==> src/rtl/timer_scheduler.sv <==
// Shared one-shot timer: round-robin arbitration of NUM_REQ requesters onto one
// prescaled down-counter, with single-cycle grant and completion pulses.
module timer_scheduler #(
    parameter int NUM_REQ = 4,
    parameter int CNT_W   = 16,
    parameter int PRESC_W = 8
) (
    input  logic                       clk,
    input  logic                       rst,
    input  logic [NUM_REQ-1:0]         req_i,
    input  logic [NUM_REQ*CNT_W-1:0]   load_i,
    input  logic [PRESC_W-1:0]         presc_i,
    output logic [NUM_REQ-1:0]         gnt_o,
    output logic [NUM_REQ-1:0]         done_o,
    output logic                       busy_o,
    output logic [$clog2(NUM_REQ)-1:0] owner_o,
    output logic [CNT_W-1:0]           cnt_o,
    output logic [1:0]                 state_o
);
    localparam int IDX_W = $clog2(NUM_REQ);

    typedef enum logic [1:0] {
        S_IDLE = 2'd0,
        S_RUN  = 2'd1,
        S_DONE = 2'd2
    } state_e;

    state_e               state_q, state_d;
    logic [IDX_W-1:0]     owner_q, owner_d;
    logic [IDX_W-1:0]     ptr_q, ptr_d;
    logic [CNT_W-1:0]     cnt_q, cnt_d;
    logic [PRESC_W-1:0]   presc_lat_q, presc_lat_d;
    logic [PRESC_W-1:0]   presc_cnt_q, presc_cnt_d;
    logic [NUM_REQ-1:0]   armed_q, armed_d;
    logic [NUM_REQ-1:0]   gnt_q, gnt_d;
    logic [NUM_REQ-1:0]   done_q, done_d;

    logic [NUM_REQ-1:0]   eligible;
    logic                 found;
    logic [IDX_W-1:0]     win;

    function automatic logic [IDX_W-1:0] wrap_inc(input logic [IDX_W-1:0] idx);
        return (int'(idx) == NUM_REQ - 1) ? '0 : idx + 1'b1;
    endfunction

    assign eligible = req_i & armed_q;

    // First eligible requester at or after ptr, wrapping modulo NUM_REQ.
    always_comb begin
        found = 1'b0;
        win   = '0;
        for (int i = 0; i < NUM_REQ; i++) begin
            if (!found && eligible[(int'(ptr_q) + i) % NUM_REQ]) begin
                found = 1'b1;
                win   = IDX_W'((int'(ptr_q) + i) % NUM_REQ);
            end
        end
    end

    always_comb begin
        state_d     = state_q;
        owner_d     = owner_q;
        ptr_d       = ptr_q;
        cnt_d       = cnt_q;
        presc_lat_d = presc_lat_q;
        presc_cnt_d = presc_cnt_q;
        gnt_d       = '0;
        done_d      = '0;
        // A requester re-arms whenever it is seen low; completion or abort clears it.
        armed_d     = armed_q | ~req_i;

        case (state_q)
            S_IDLE: begin
                if (found) begin
                    owner_d     = win;
                    cnt_d       = load_i[int'(win)*CNT_W +: CNT_W];
                    presc_lat_d = presc_i;
                    presc_cnt_d = '0;
                    gnt_d[win]  = 1'b1;
                    state_d     = S_RUN;
                end
            end
            S_RUN: begin
                if (!req_i[owner_q]) begin
                    armed_d[owner_q] = 1'b0;
                    ptr_d            = wrap_inc(owner_q);
                    state_d          = S_IDLE;
                end else if (cnt_q == '0) begin
                    done_d[owner_q]  = 1'b1;
                    armed_d[owner_q] = 1'b0;
                    state_d          = S_DONE;
                end else if (presc_cnt_q == presc_lat_q) begin
                    presc_cnt_d = '0;
                    cnt_d       = cnt_q - 1'b1;
                end else begin
                    presc_cnt_d = presc_cnt_q + 1'b1;
                end
            end
            S_DONE: begin
                ptr_d   = wrap_inc(owner_q);
                state_d = S_IDLE;
            end
            default: state_d = S_IDLE;
        endcase
    end

    always_ff @(posedge clk) begin
        if (rst) begin
            state_q     <= S_IDLE;
            owner_q     <= '0;
            ptr_q       <= '0;
            cnt_q       <= '0;
            presc_lat_q <= '0;
            presc_cnt_q <= '0;
            armed_q     <= '1;
            gnt_q       <= '0;
            done_q      <= '0;
        end else begin
            state_q     <= state_d;
            owner_q     <= owner_d;
            ptr_q       <= ptr_d;
            cnt_q       <= cnt_d;
            presc_lat_q <= presc_lat_d;
            presc_cnt_q <= presc_cnt_d;
            armed_q     <= armed_d;
            gnt_q       <= gnt_d;
            done_q      <= done_d;
        end
    end

    assign gnt_o   = gnt_q;
    assign done_o  = done_q;
    assign busy_o  = (state_q != S_IDLE);
    assign owner_o = owner_q;
    assign cnt_o   = cnt_q;
    assign state_o = state_q;
endmodule

==> config.mk <==
export PLATFORM = asap7
export DESIGN_NAME = timer_scheduler
export DESIGN_NICKNAME = d
export VERILOG_FILES = /design/src/rtl/timer_scheduler.sv
export SDC_FILE = /design/constraint.sdc
export NUM_CORES = 1
export LEC_CHECK = 0
export BUFFER_PORTS_ARGS = -buffer_cell BUFx2_ASAP7_75t_R
export CAP_MARGIN = 20
export CORE_AREA = 1 1 10.9 11.1
export CORNER = WC
export DETAILED_ROUTE_END_ITERATION = 12
export DIE_AREA = 0 0 11.9 12.1
export PLACE_DENSITY = 0.77
export SLEW_MARGIN = 30
export SYNTH_ARGS = -nofsm -noshare
export SYNTH_HDL_FRONTEND = slang
export SYNTH_SLANG_ARGS = --single-unit
export TNS_END_PERCENT = 50
==> constraint.sdc <==
# times in ps, capacitances in fF
create_clock -name clk -period 604 [get_ports clk]
set_input_delay 60.4 -clock clk [delete_from_list [all_inputs] [get_ports clk]]
set_output_delay 60.4 -clock clk [all_outputs]
set_load 2 [all_outputs]
==> results of run 1 <==
==> final timing paths <==
check / depth (start not counted) / slack (ps) / endpoint / start
hold / removal: 3 / 4 / armed_q[1]$_SDFF_PP1_ / req_i[1]
hold reg to reg: 2 / 104 / armed_q[0]$_SDFF_PP1_ / armed_q[0]$_SDFF_PP1_
setup reg to reg: 9 / 49 / cnt_o[0]$_SDFFE_PP0P_ / armed_q[2]$_SDFF_PP1_
setup / recovery: 9 / 49 / cnt_o[0]$_SDFFE_PP0P_ / armed_q[2]$_SDFF_PP1_
==> per-layer routing <==
| layer | routed length [um] | up-vias | track usage (%) |
|---|---|---|---|
| M1 | - | 1592 | - |
| M6 | 0 | 0 | 0 |
| M5 | 60 | 0 | 3.72 |
| M4 | 138 | 52 | 2.96 |
| M7 | 0 | - | 0 |
| M2 | 399 | 2008 | 20.5 |
| M3 | 480 | 266 | 17.7 |
==> Yosys cell counts <==
cell / instances / area share, %
AND2x2: 37 / 6.7
AND3x1: 27 / 4.9
AND4x1: 5 / 1.1
AND5x1: 1 / 0.24
AO21x1: 28 / 5.1
AO221x1: 3 / 0.91
AO221x2: 1 / 0.33
AO22x1: 9 / 2.5
AO31x2: 2 / 0.97
AO32x1: 20 / 4.9
AOI21x1: 5 / 1.2
AOI221x1: 1 / 0.43
AOI22x1: 1 / 0.30
BUFx2: 28 / 4.3
BUFx3: 4 / 0.73
BUFx4f: 2 / 0.49
BUFx6f: 4 / 1.2
DFFHQNx1: 50 / 30
INVx1: 38 / 3.5
INVx2: 2 / 0.24
INVx3: 2 / 0.30
NAND2x1: 27 / 4.9
NOR2x1: 9 / 1.6
OA211x2: 21 / 5.1
OA21x2: 9 / 1.9
OA33x2: 1 / 0.30
OAI21x1: 5 / 1.2
OAI22x1: 1 / 0.30
OR2x2: 4 / 0.73
OR3x1: 22 / 4.0
OR4x1: 12 / 2.6
XNOR2x2: 8 / 2.7
XOR2x2: 12 / 4.0
==> worst min-delay path, cell delays in order <==
cell     delay (ps)
BUFx2            27
AO32x1           35
NAND2x1          12
==> sequential cells by signal (all words and copies together), names as in the netlist <==
signal       count
presc_cnt_q      8
done_o           4
state_o          2
cnt_o           16
ptr_q            2
gnt_o            4
presc_lat_q      8
owner_o          2
armed_q          4
==> per-stage QoR <==
stage	utilization, %	setup WS, ps
global placement	56.5	65.6
detailed placement	56.5	61.5
global route	58.2	33.2
finish	58.2	48.6
floorplan	-	84.9
CTS	58.1	49.8
==> report_power, final <==
| part | total, W | leakage (nW) | switching [W] | internal [W] |
|---|---|---|---|---|
| logic | 0.000148 | 520 | 0.0000680 | 0.0000794 |
| clock network | 0.0000393 | 11.1 | 0.0000288 | 0.0000104 |
| registers | 0.000114 | 139 | 0.0000151 | 0.0000985 |
| total | 0.000301 | 670 | 0.000112 | 0.000188 |
==> cell families after synthesis <==
family | after synthesis | synth area share, %
AO/OA/AOI/OAI | 107 | 25.4
buffers and inverters | 80 | 10.7
flip-flops | 50 | 30.4
AND/OR/NAND/NOR | 144 | 26.8
XOR/XNOR | 20 | 6.68
==> final cells by class <==
type,instances,area share [%]
clock buffers,5,0.638
clock inverters,3,0.919
inverters,42,3.37
multi-input cells,271,49.5
flip-flops and latches,50,25.5
well taps,74,3.78
repair buffers,126,16.2
==> results.json, run 1 <==
{
  "viasPerCell": 6.86,
  "syn_to_final_growth_pct": 19.0,
  "postCtsSetupBuffers": 0,
  "gp_congestion": 0.592,
  "first_pass_iters": 4,
  "syn_area_per_cell_um2": 0.120,
  "cts_tree": "done",
  "via_count": 3918,
  "tns_ps": 0,
  "root_buffer": "BUFx2",
  "grt_start_max_net_pins": 25,
  "hold_path_class": "in2reg",
  "cts_htree_levels": 2,
  "worst_ep_arrival_time_ps": 625,
  "setup_viol": 0,
  "fin_total_pwr_w": 0.000301,
  "final_common_cell": "BUFx2",
  "maxSlewViolCount": 0,
  "slew_headroom_pct": 44.4,
  "drive_gt1_share_pct": 46.9,
  "synth_cell_types": 33,
  "path_cells": "INVx3 > OA211x2 > OA33x2 > AOI221x1 > BUFx6f > AND2x2 > OA21x2 > AO21x1 > AO221x1",
  "dp_cells": 553,
  "hpwl_um": 849,
  "globalRouteOverflowTotal": 0,
  "drc": 0,
  "cts.sinks": 50,
  "grt_pass1_vias": 3864,
  "crit_slowest_cell": "DFFHQNx1",
  "die_area_um2": 144,
  "cts_inserted_buffers": 5,
  "ir_drop_mv": 1.81,
  "max_cap_viol_count": 0,
  "syn_nets": 479,
  "cp-start-kind": "register",
  "seq_area_um2": 14.6,
  "ys_warn_count": 1,
  "final_cell_mix": "BUFx2 (130), DFFHQNx1 (50), INVx1 (38)",
  "cts_resized": 0,
  "path_delay_family": "compound AO/OA/AOI/OAI gates",
  "p_per_area_nw_per_um2": 5270,
  "fill_cells": 543,
  "ioPinCount": 107,
  "die_x_um": 11.9,
  "multi_input_area_um2": 28.3,
  "routedWlPerCell_um": 1.89,
  "fmax_mhz": 1800,
  "grt_usage_pct": 9.15,
  "cts.reportedPaths.clkPinSlew_ps": 87,
  "p_leak_nw": 670,
  "start_util_pct": 48.9,
  "die_y_um": 12.1,
  "core_area_um2": 98.2,
  "place_area_um2": 55.5,
  "fin_skew_ps": 14.4,
  "finalHoldViolCount": 0,
  "rsz0062_at_grt": "no",
  "synthCells": 401,
  "tightest_slew_ps": 178,
  "crit_required_ps": 674,
  "slowest_delay_ps": 109,
  "final_nets": 574,
  "path_buf_inv": 2,
  "period_share_pct": 91.9,
  "rows": 37,
  "critPathKind": "reg2reg",
  "synth-seq-cells": 50,
  "crit_path_end_kind": "register",
  "wl_um": 1080,
  "drt-initial-drc-count": 99,
  "status": "finished, final reports clean",
  "stdcell_area_um2": 57.1,
  "ys_seq_area_share_pct": 30.4,
  "period_minus_slack_ps": 555,
  "hold_buffers": 9,
  "grt_pass1_wl_um": 1730,
  "layoutNonFillerInstCount": 571,
  "hold-worst-slack_ps": 4.43,
  "portBuffers": 106,
  "crit_path_max_fanout": 22,
  "clock_path_buffers": 2,
  "syn_area_um2": 48.0,
  "final_antenna_net_count": 0,
  "clkLatencyLatePin_ps": 94,
  "antenna_cells": 0
}
Power figures use the tool's default switching activity.
==> inputs of run 2 (changes only) <==
--- a/config.mk
+++ b/config.mk
@@ -6,7 +6,7 @@
 export NUM_CORES = 1
 export LEC_CHECK = 0
 export BUFFER_PORTS_ARGS = -buffer_cell BUFx2_ASAP7_75t_R
-export CAP_MARGIN = 20
+export CAP_MARGIN = 15
 export CORE_AREA = 1 1 10.9 11.1
 export CORNER = WC
 export DETAILED_ROUTE_END_ITERATION = 12
==> constraint.sdc (replaced) <==
# times in ps, capacitances in fF
create_clock -name clk -period 520 [get_ports clk]
set_input_delay 52 -clock clk [delete_from_list [all_inputs] [get_ports clk]]
set_output_delay 52 -clock clk [all_outputs]
set_load 2 [all_outputs]
==> run 2 against run 1 <==
Against the previous run:
- first-iteration DRC count fell by 2.0%
- maximum frequency rose by 7.6%
- critical path type unchanged
- via count rose by 5.1%
- combinational power rose by 31%
- critical endpoint is now cnt_o[15]$_SDFFE_PP0P_
- sequential cell count did not move
- routed wire length rose by 10%
- highest routed layer unchanged
==> results.json, run 2 (same netlist as run 1, synthesis figures left out) <==
{
  "max_cap_viol_count": 0,
  "ioPinCount": 107,
  "p_leak_nw": 715,
  "antenna_cells": 0,
  "cts_htree_levels": 2,
  "routedWlPerCell_um": 1.98,
  "drive_gt1_share_pct": 49.8,
  "cts_inserted_buffers": 5,
  "viasPerCell": 6.87,
  "first_pass_iters": 4,
  "drc": 0,
  "gp_congestion": 0.585,
  "fill_cells": 559,
  "p_per_area_nw_per_um2": 6130,
  "wl_um": 1190,
  "rsz0062_at_grt": "yes",
  "fmax_mhz": 1940,
  "final_cell_mix": "BUFx2 (155), DFFHQNx1 (50), INVx1 (38)",
  "die_area_um2": 144,
  "ir_drop_mv": 2.06,
  "start_util_pct": 48.9,
  "place_ws_ps": 8.72,
  "syn_to_final_growth_pct": 24.1,
  "rows": 37,
  "die_x_um": 11.9,
  "grt_pass1_vias": 4004,
  "hold_path_class": "in2reg",
  "cts.sinks": 50,
  "crit_path_max_fanout": 7,
  "cts_tree": "done",
  "root_buffer": "BUFx2",
  "globalRouteOverflowTotal": 0,
  "crit_path_end_kind": "register",
  "setup_viol": 0,
  "final_nets": 603,
  "setup_ws_ps": 3.92,
  "grt_pass1_wl_um": 1860,
  "period_minus_slack_ps": 516,
  "crit_required_ps": 617,
  "die_y_um": 12.1,
  "finalHoldViolCount": 0,
  "tns_ps": 0,
  "core_area_um2": 98.2,
  "slew_headroom_pct": 60.4,
  "largest_reg_flops": 16,
  "portBuffers": 106,
  "final_common_cell": "BUFx2",
  "status": "finished, final reports clean",
  "drt-initial-drc-count": 97,
  "maxSlewViolCount": 0,
  "worst_ep_arrival_time_ps": 613,
  "clkLatencyLatePin_ps": 95,
  "fin_skew_ps": 13.2,
  "final_antenna_net_count": 0,
  "period_share_pct": 99.2,
  "clock_path_buffers": 2,
  "critPathKind": "reg2reg",
  "cp-start-kind": "register",
  "via_count": 4119,
  "grt_start_max_net_pins": 29,
  "grt_usage_pct": 9.97,
  "tightest_slew_ps": 127,
  "cts.reportedPaths.clkPinSlew_ps": 78,
  "hpwl_um": 912
}
run 2: area by class of cell:
| cell class | count | area, um^2 | share of cell area, % |
|---|---|---|---|
| inverter | 42 | 1.92 | 3.23 |
| clock inverter | 3 | 0.569 | 0.955 |
| timing repair buffer | 155 | 11.7 | 19.6 |
| sequential | 50 | 14.6 | 24.5 |
| tap | 74 | 2.16 | 3.62 |
| clock buffer | 5 | 0.365 | 0.612 |
| multi-input combinational | 271 | 28.3 | 47.5 |
run 2: report_power, final:
part	internal [W]	switching [W]	total, W
Sequential	0.000114	0.0000103	0.000125
Clock	0.0000120	0.0000342	0.0000462
Combinational	0.000103	0.0000903	0.000194
run 2: metrics by stage:
| stage | total power, W | util [%] | instance area (um^2) | instances | hold WS, ps |
|---|---|---|---|---|---|
| finish | 0.000365 | 60.6 | 59.5 | 600 | 9.29 |
| global route | 0.000379 | 60.6 | 59.5 | 600 | 4.75 |
| CTS | 0.000364 | 60.2 | 59.1 | 597 | 7.13 |
| detailed placement | 0.000318 | 58.2 | 57.2 | 575 | 97.0 |
| global placement | 0.000316 | 58.2 | 57.2 | 575 | 96.9 |
| floorplan | 0.000279 | - | 48.0 | 401 | 71.2 |
run 2: worst paths after layout:
check,startpoint,endpoint,slack [ps],cells after the start
setup / recovery,armed_q[2]$_SDFF_PP1_,cnt_o[15]$_SDFFE_PP0P_,4,8
hold / removal,req_i[0],armed_q[0]$_SDFF_PP1_,9,3
setup reg to reg,armed_q[2]$_SDFF_PP1_,cnt_o[15]$_SDFFE_PP0P_,4,8
hold reg to reg,owner_o[1]$_SDFFE_PP0P_,done_o[2]$_SDFF_PP0_,103,2
run 2: critical path, cell delays in order (launching register included):
cell	delay [ps]
DFFHQNx1	106
INVx3	22
OA211x2	60
OA33x2	67
AO221x2	80
AND2x2	42
OR3x1	43
OA211x2	53
AO221x1	48
run 2: routing by layer:
layer | wire [um] | GRT usage [%] | vias to the layer above | part of all wire, %
M1 | - | - | 1650 | -
M2 | 418 | 22.7 | 2131 | 35
M3 | 565 | 19.8 | 290 | 48
M4 | 151 | 2.88 | 48 | 13
M5 | 49 | 3.30 | 0 | 4.1
M6 | 0 | 0 | 0 | 0
M7 | 0 | 0 | - | 0
run 2: what timing repair did:
item,4_1_cts,5_1_grt
setup buffers,1,3
endpoints found under the hold margin,13,0
endpoints found under the setup margin,1,8
resized for setup,0,1
hold buffers,13,0
pin swaps,0,1
==> inputs of run 3 (changes only) <==
--- a/config.mk
+++ b/config.mk
@@ -7,11 +7,13 @@
 export LEC_CHECK = 0
 export BUFFER_PORTS_ARGS = -buffer_cell BUFx2_ASAP7_75t_R
 export CAP_MARGIN = 15
-export CORE_AREA = 1 1 10.9 11.1
+export CELL_PAD_IN_SITES_DETAIL_PLACEMENT = 1
+export CELL_PAD_IN_SITES_GLOBAL_PLACEMENT = 1
+export CORE_AREA = 1 1 12 12.2
 export CORNER = WC
 export DETAILED_ROUTE_END_ITERATION = 12
-export DIE_AREA = 0 0 11.9 12.1
-export PLACE_DENSITY = 0.77
+export DIE_AREA = 0 0 13 13.2
+export PLACE_DENSITY_LB_ADDON = 0.1
 export SLEW_MARGIN = 30
 export SYNTH_ARGS = -nofsm -noshare
 export SYNTH_HDL_FRONTEND = slang
==> run 3 against run 2 <==
Against the previous run:
- die area is 19% higher
- non-clock buffer count fell by 10
- maximum frequency is 0.95% higher
- combinational power is essentially flat
- worst setup slack improved by 4.9 ps
- global-route usage shrank 1.2 points
- sequential cell count did not move
- sequential power is essentially flat
- clock power increased by 4%
- via count fell by 2.8%
- core utilization shrank 12 points
- critical path type unchanged
- largest power group unchanged
- highest routed layer unchanged
==> results.json, run 3 (same netlist as run 1, synthesis figures left out) <==
{
  "path_cells": "INVx3 > OA211x2 > OA33x2 > AO221x2 > BUFx6f > OR4x1 > OA211x2 > AO32x1",
  "rsz0062_at_grt": "no",
  "via_count": 4003,
  "drt-m2-wl_um": 503,
  "grt_pass1_vias": 4029,
  "fill_cells": 891,
  "worst_ep_arrival_time_ps": 594,
  "critPathMostFrequentCell": "OA211x2",
  "routedWlPerCell_um": 2.12,
  "syn_to_final_growth_pct": 23.1,
  "path_delay_family": "compound AO/OA/AOI/OAI gates",
  "drc": 0,
  "die_area_um2": 172,
  "ioPinCount": 107,
  "wl_m4_um": 130,
  "slowest_delay_ps": 98,
  "dp_cells": 586,
  "start_util_pct": 39.6,
  "crit_path_max_fanout": 7,
  "finalHoldViolCount": 0,
  "status": "finished, final reports clean",
  "cts.sinks": 50,
  "first_pass_iters": 4,
  "portBuffers": 106,
  "tns_ps": 0,
  "path_buf_inv": 2,
  "die_x_um": 13,
  "crit_path_end_kind": "register",
  "max_cap_viol_count": 0,
  "power_frac_comb_pct": 52.3,
  "seq_power_share_pct": 34.6,
  "viasPerCell": 6.69,
  "crit_required_ps": 603,
  "rows": 41,
  "cts_inserted_buffers": 5,
  "wl_um": 1270,
  "final_common_cell": "BUFx2",
  "period_share_pct": 98.3,
  "die_y_um": 13.2,
  "crit_slowest_cell": "DFFHQNx1",
  "antenna_cells": 0,
  "p_int_w": 0.000232,
  "switching_share_pct": 36.2,
  "drive_gt1_share_pct": 48.8,
  "period_minus_slack_ps": 511,
  "globalRouteOverflowTotal": 0,
  "cp-start-kind": "register",
  "clock_path_buffers": 2,
  "final_cell_mix": "BUFx2 (140), DFFHQNx1 (50), INVx1 (38)",
  "largest_reg_flops": 16,
  "p_clk_share_pct": 13.1,
  "grt_start_max_net_pins": 27,
  "final_nets": 593,
  "core_area_um2": 121,
  "hold_path_class": "in2reg",
  "fmax_mhz": 1960,
  "cts_tree": "done",
  "ir_drop_mv": 2.84,
  "hpwl_um": 1000,
  "slew_headroom_pct": 61.0,
  "setup_viol": 0,
  "fin_skew_ps": 8.33,
  "fin_total_pwr_w": 0.000365,
  "layoutNonFillerInstCount": 598,
  "tightest_slew_ps": 125,
  "cts.reportedPaths.clkPinSlew_ps": 49,
  "dr_wl_m3_um": 593,
  "critPathKind": "reg2reg",
  "cts_htree_levels": 2,
  "clkLatencyLatePin_ps": 88,
  "p_per_area_nw_per_um2": 6170,
  "root_buffer": "BUFx4",
  "drt-initial-drc-count": 71,
  "maxSlewViolCount": 0,
  "gp_congestion": 0.555,
  "final_antenna_net_count": 0,
  "power_switching_w": 0.000132,
  "grt_pass1_wl_um": 1970,
  "grt_usage_pct": 8.82,
  "p_leak_nw": 703
}
[run 3: worst paths after layout]
kind                               startpoint                     endpoint  slack (ps)  depth (start not counted)
setup / recovery        armed_q[2]$_SDFF_PP1_        cnt_o[1]$_SDFFE_PP0P_           9                          8
hold reg to reg   presc_cnt_q[4]$_SDFFE_PP0P_  presc_cnt_q[4]$_SDFFE_PP0P_         107                          2
hold / removal                     presc_i[3]  presc_lat_q[3]$_SDFFE_PP0P_           7                          2
setup reg to reg        armed_q[2]$_SDFF_PP1_        cnt_o[1]$_SDFFE_PP0P_           9                          8
[run 3: what timing repair did]
item,CTS,global route
hold buffers,1,0
setup buffers,0,3
endpoints found under the hold margin,2,0
resized for setup,0,0
endpoints found under the setup margin,0,7
[run 3: layer usage]
layer / up-vias / GRT usage (%) / share of wire, %
M1: 1630 / - / -
M2: 2102 / 19.9 / 40
M3: 227 / 17.8 / 47
M4: 44 / 2.85 / 10
M5: 0 / 2.43 / 3.2
M6: 0 / 0 / 0
M7: - / 0 / 0
[run 3: through the flow]
stage	utilization (%)	hold WS [ps]	setup WS [ps]	cell area [um^2]
after floorplan	-	71.2	0.917	48.0
after global placement	47.5	99.3	18.7	57.7
after detailed placement	47.5	100	13.3	57.7
after CTS	48.4	5.29	7.09	58.8
after global routing	48.7	1.83	0.656	59.1
final	48.7	6.65	8.77	59.1
[run 3: power groups by stage]
| stage | logic, W | clock network (W) | registers, W |
|---|---|---|---|
| after floorplan | 0.000147 | 0 | 0.000132 |
| after global placement | 0.000188 | 0 | 0.000130 |
| after detailed placement | 0.000189 | 0 | 0.000130 |
| after CTS | 0.000190 | 0.0000493 | 0.000126 |
| after global routing | 0.000200 | 0.0000520 | 0.000127 |
| final | 0.000191 | 0.0000479 | 0.000126 |
[run 3: final cells by class]
type / instances / area (um^2) / area share (%)
repair buffers: 145 / 10.9 / 18.4
clock buffers: 5 / 0.510 / 0.864
well taps: 82 / 2.39 / 4.05
multi-input cells: 271 / 28.3 / 47.9
inverters: 42 / 1.92 / 3.26
flip-flops and latches: 50 / 14.6 / 24.7
clock inverters: 3 / 0.496 / 0.839
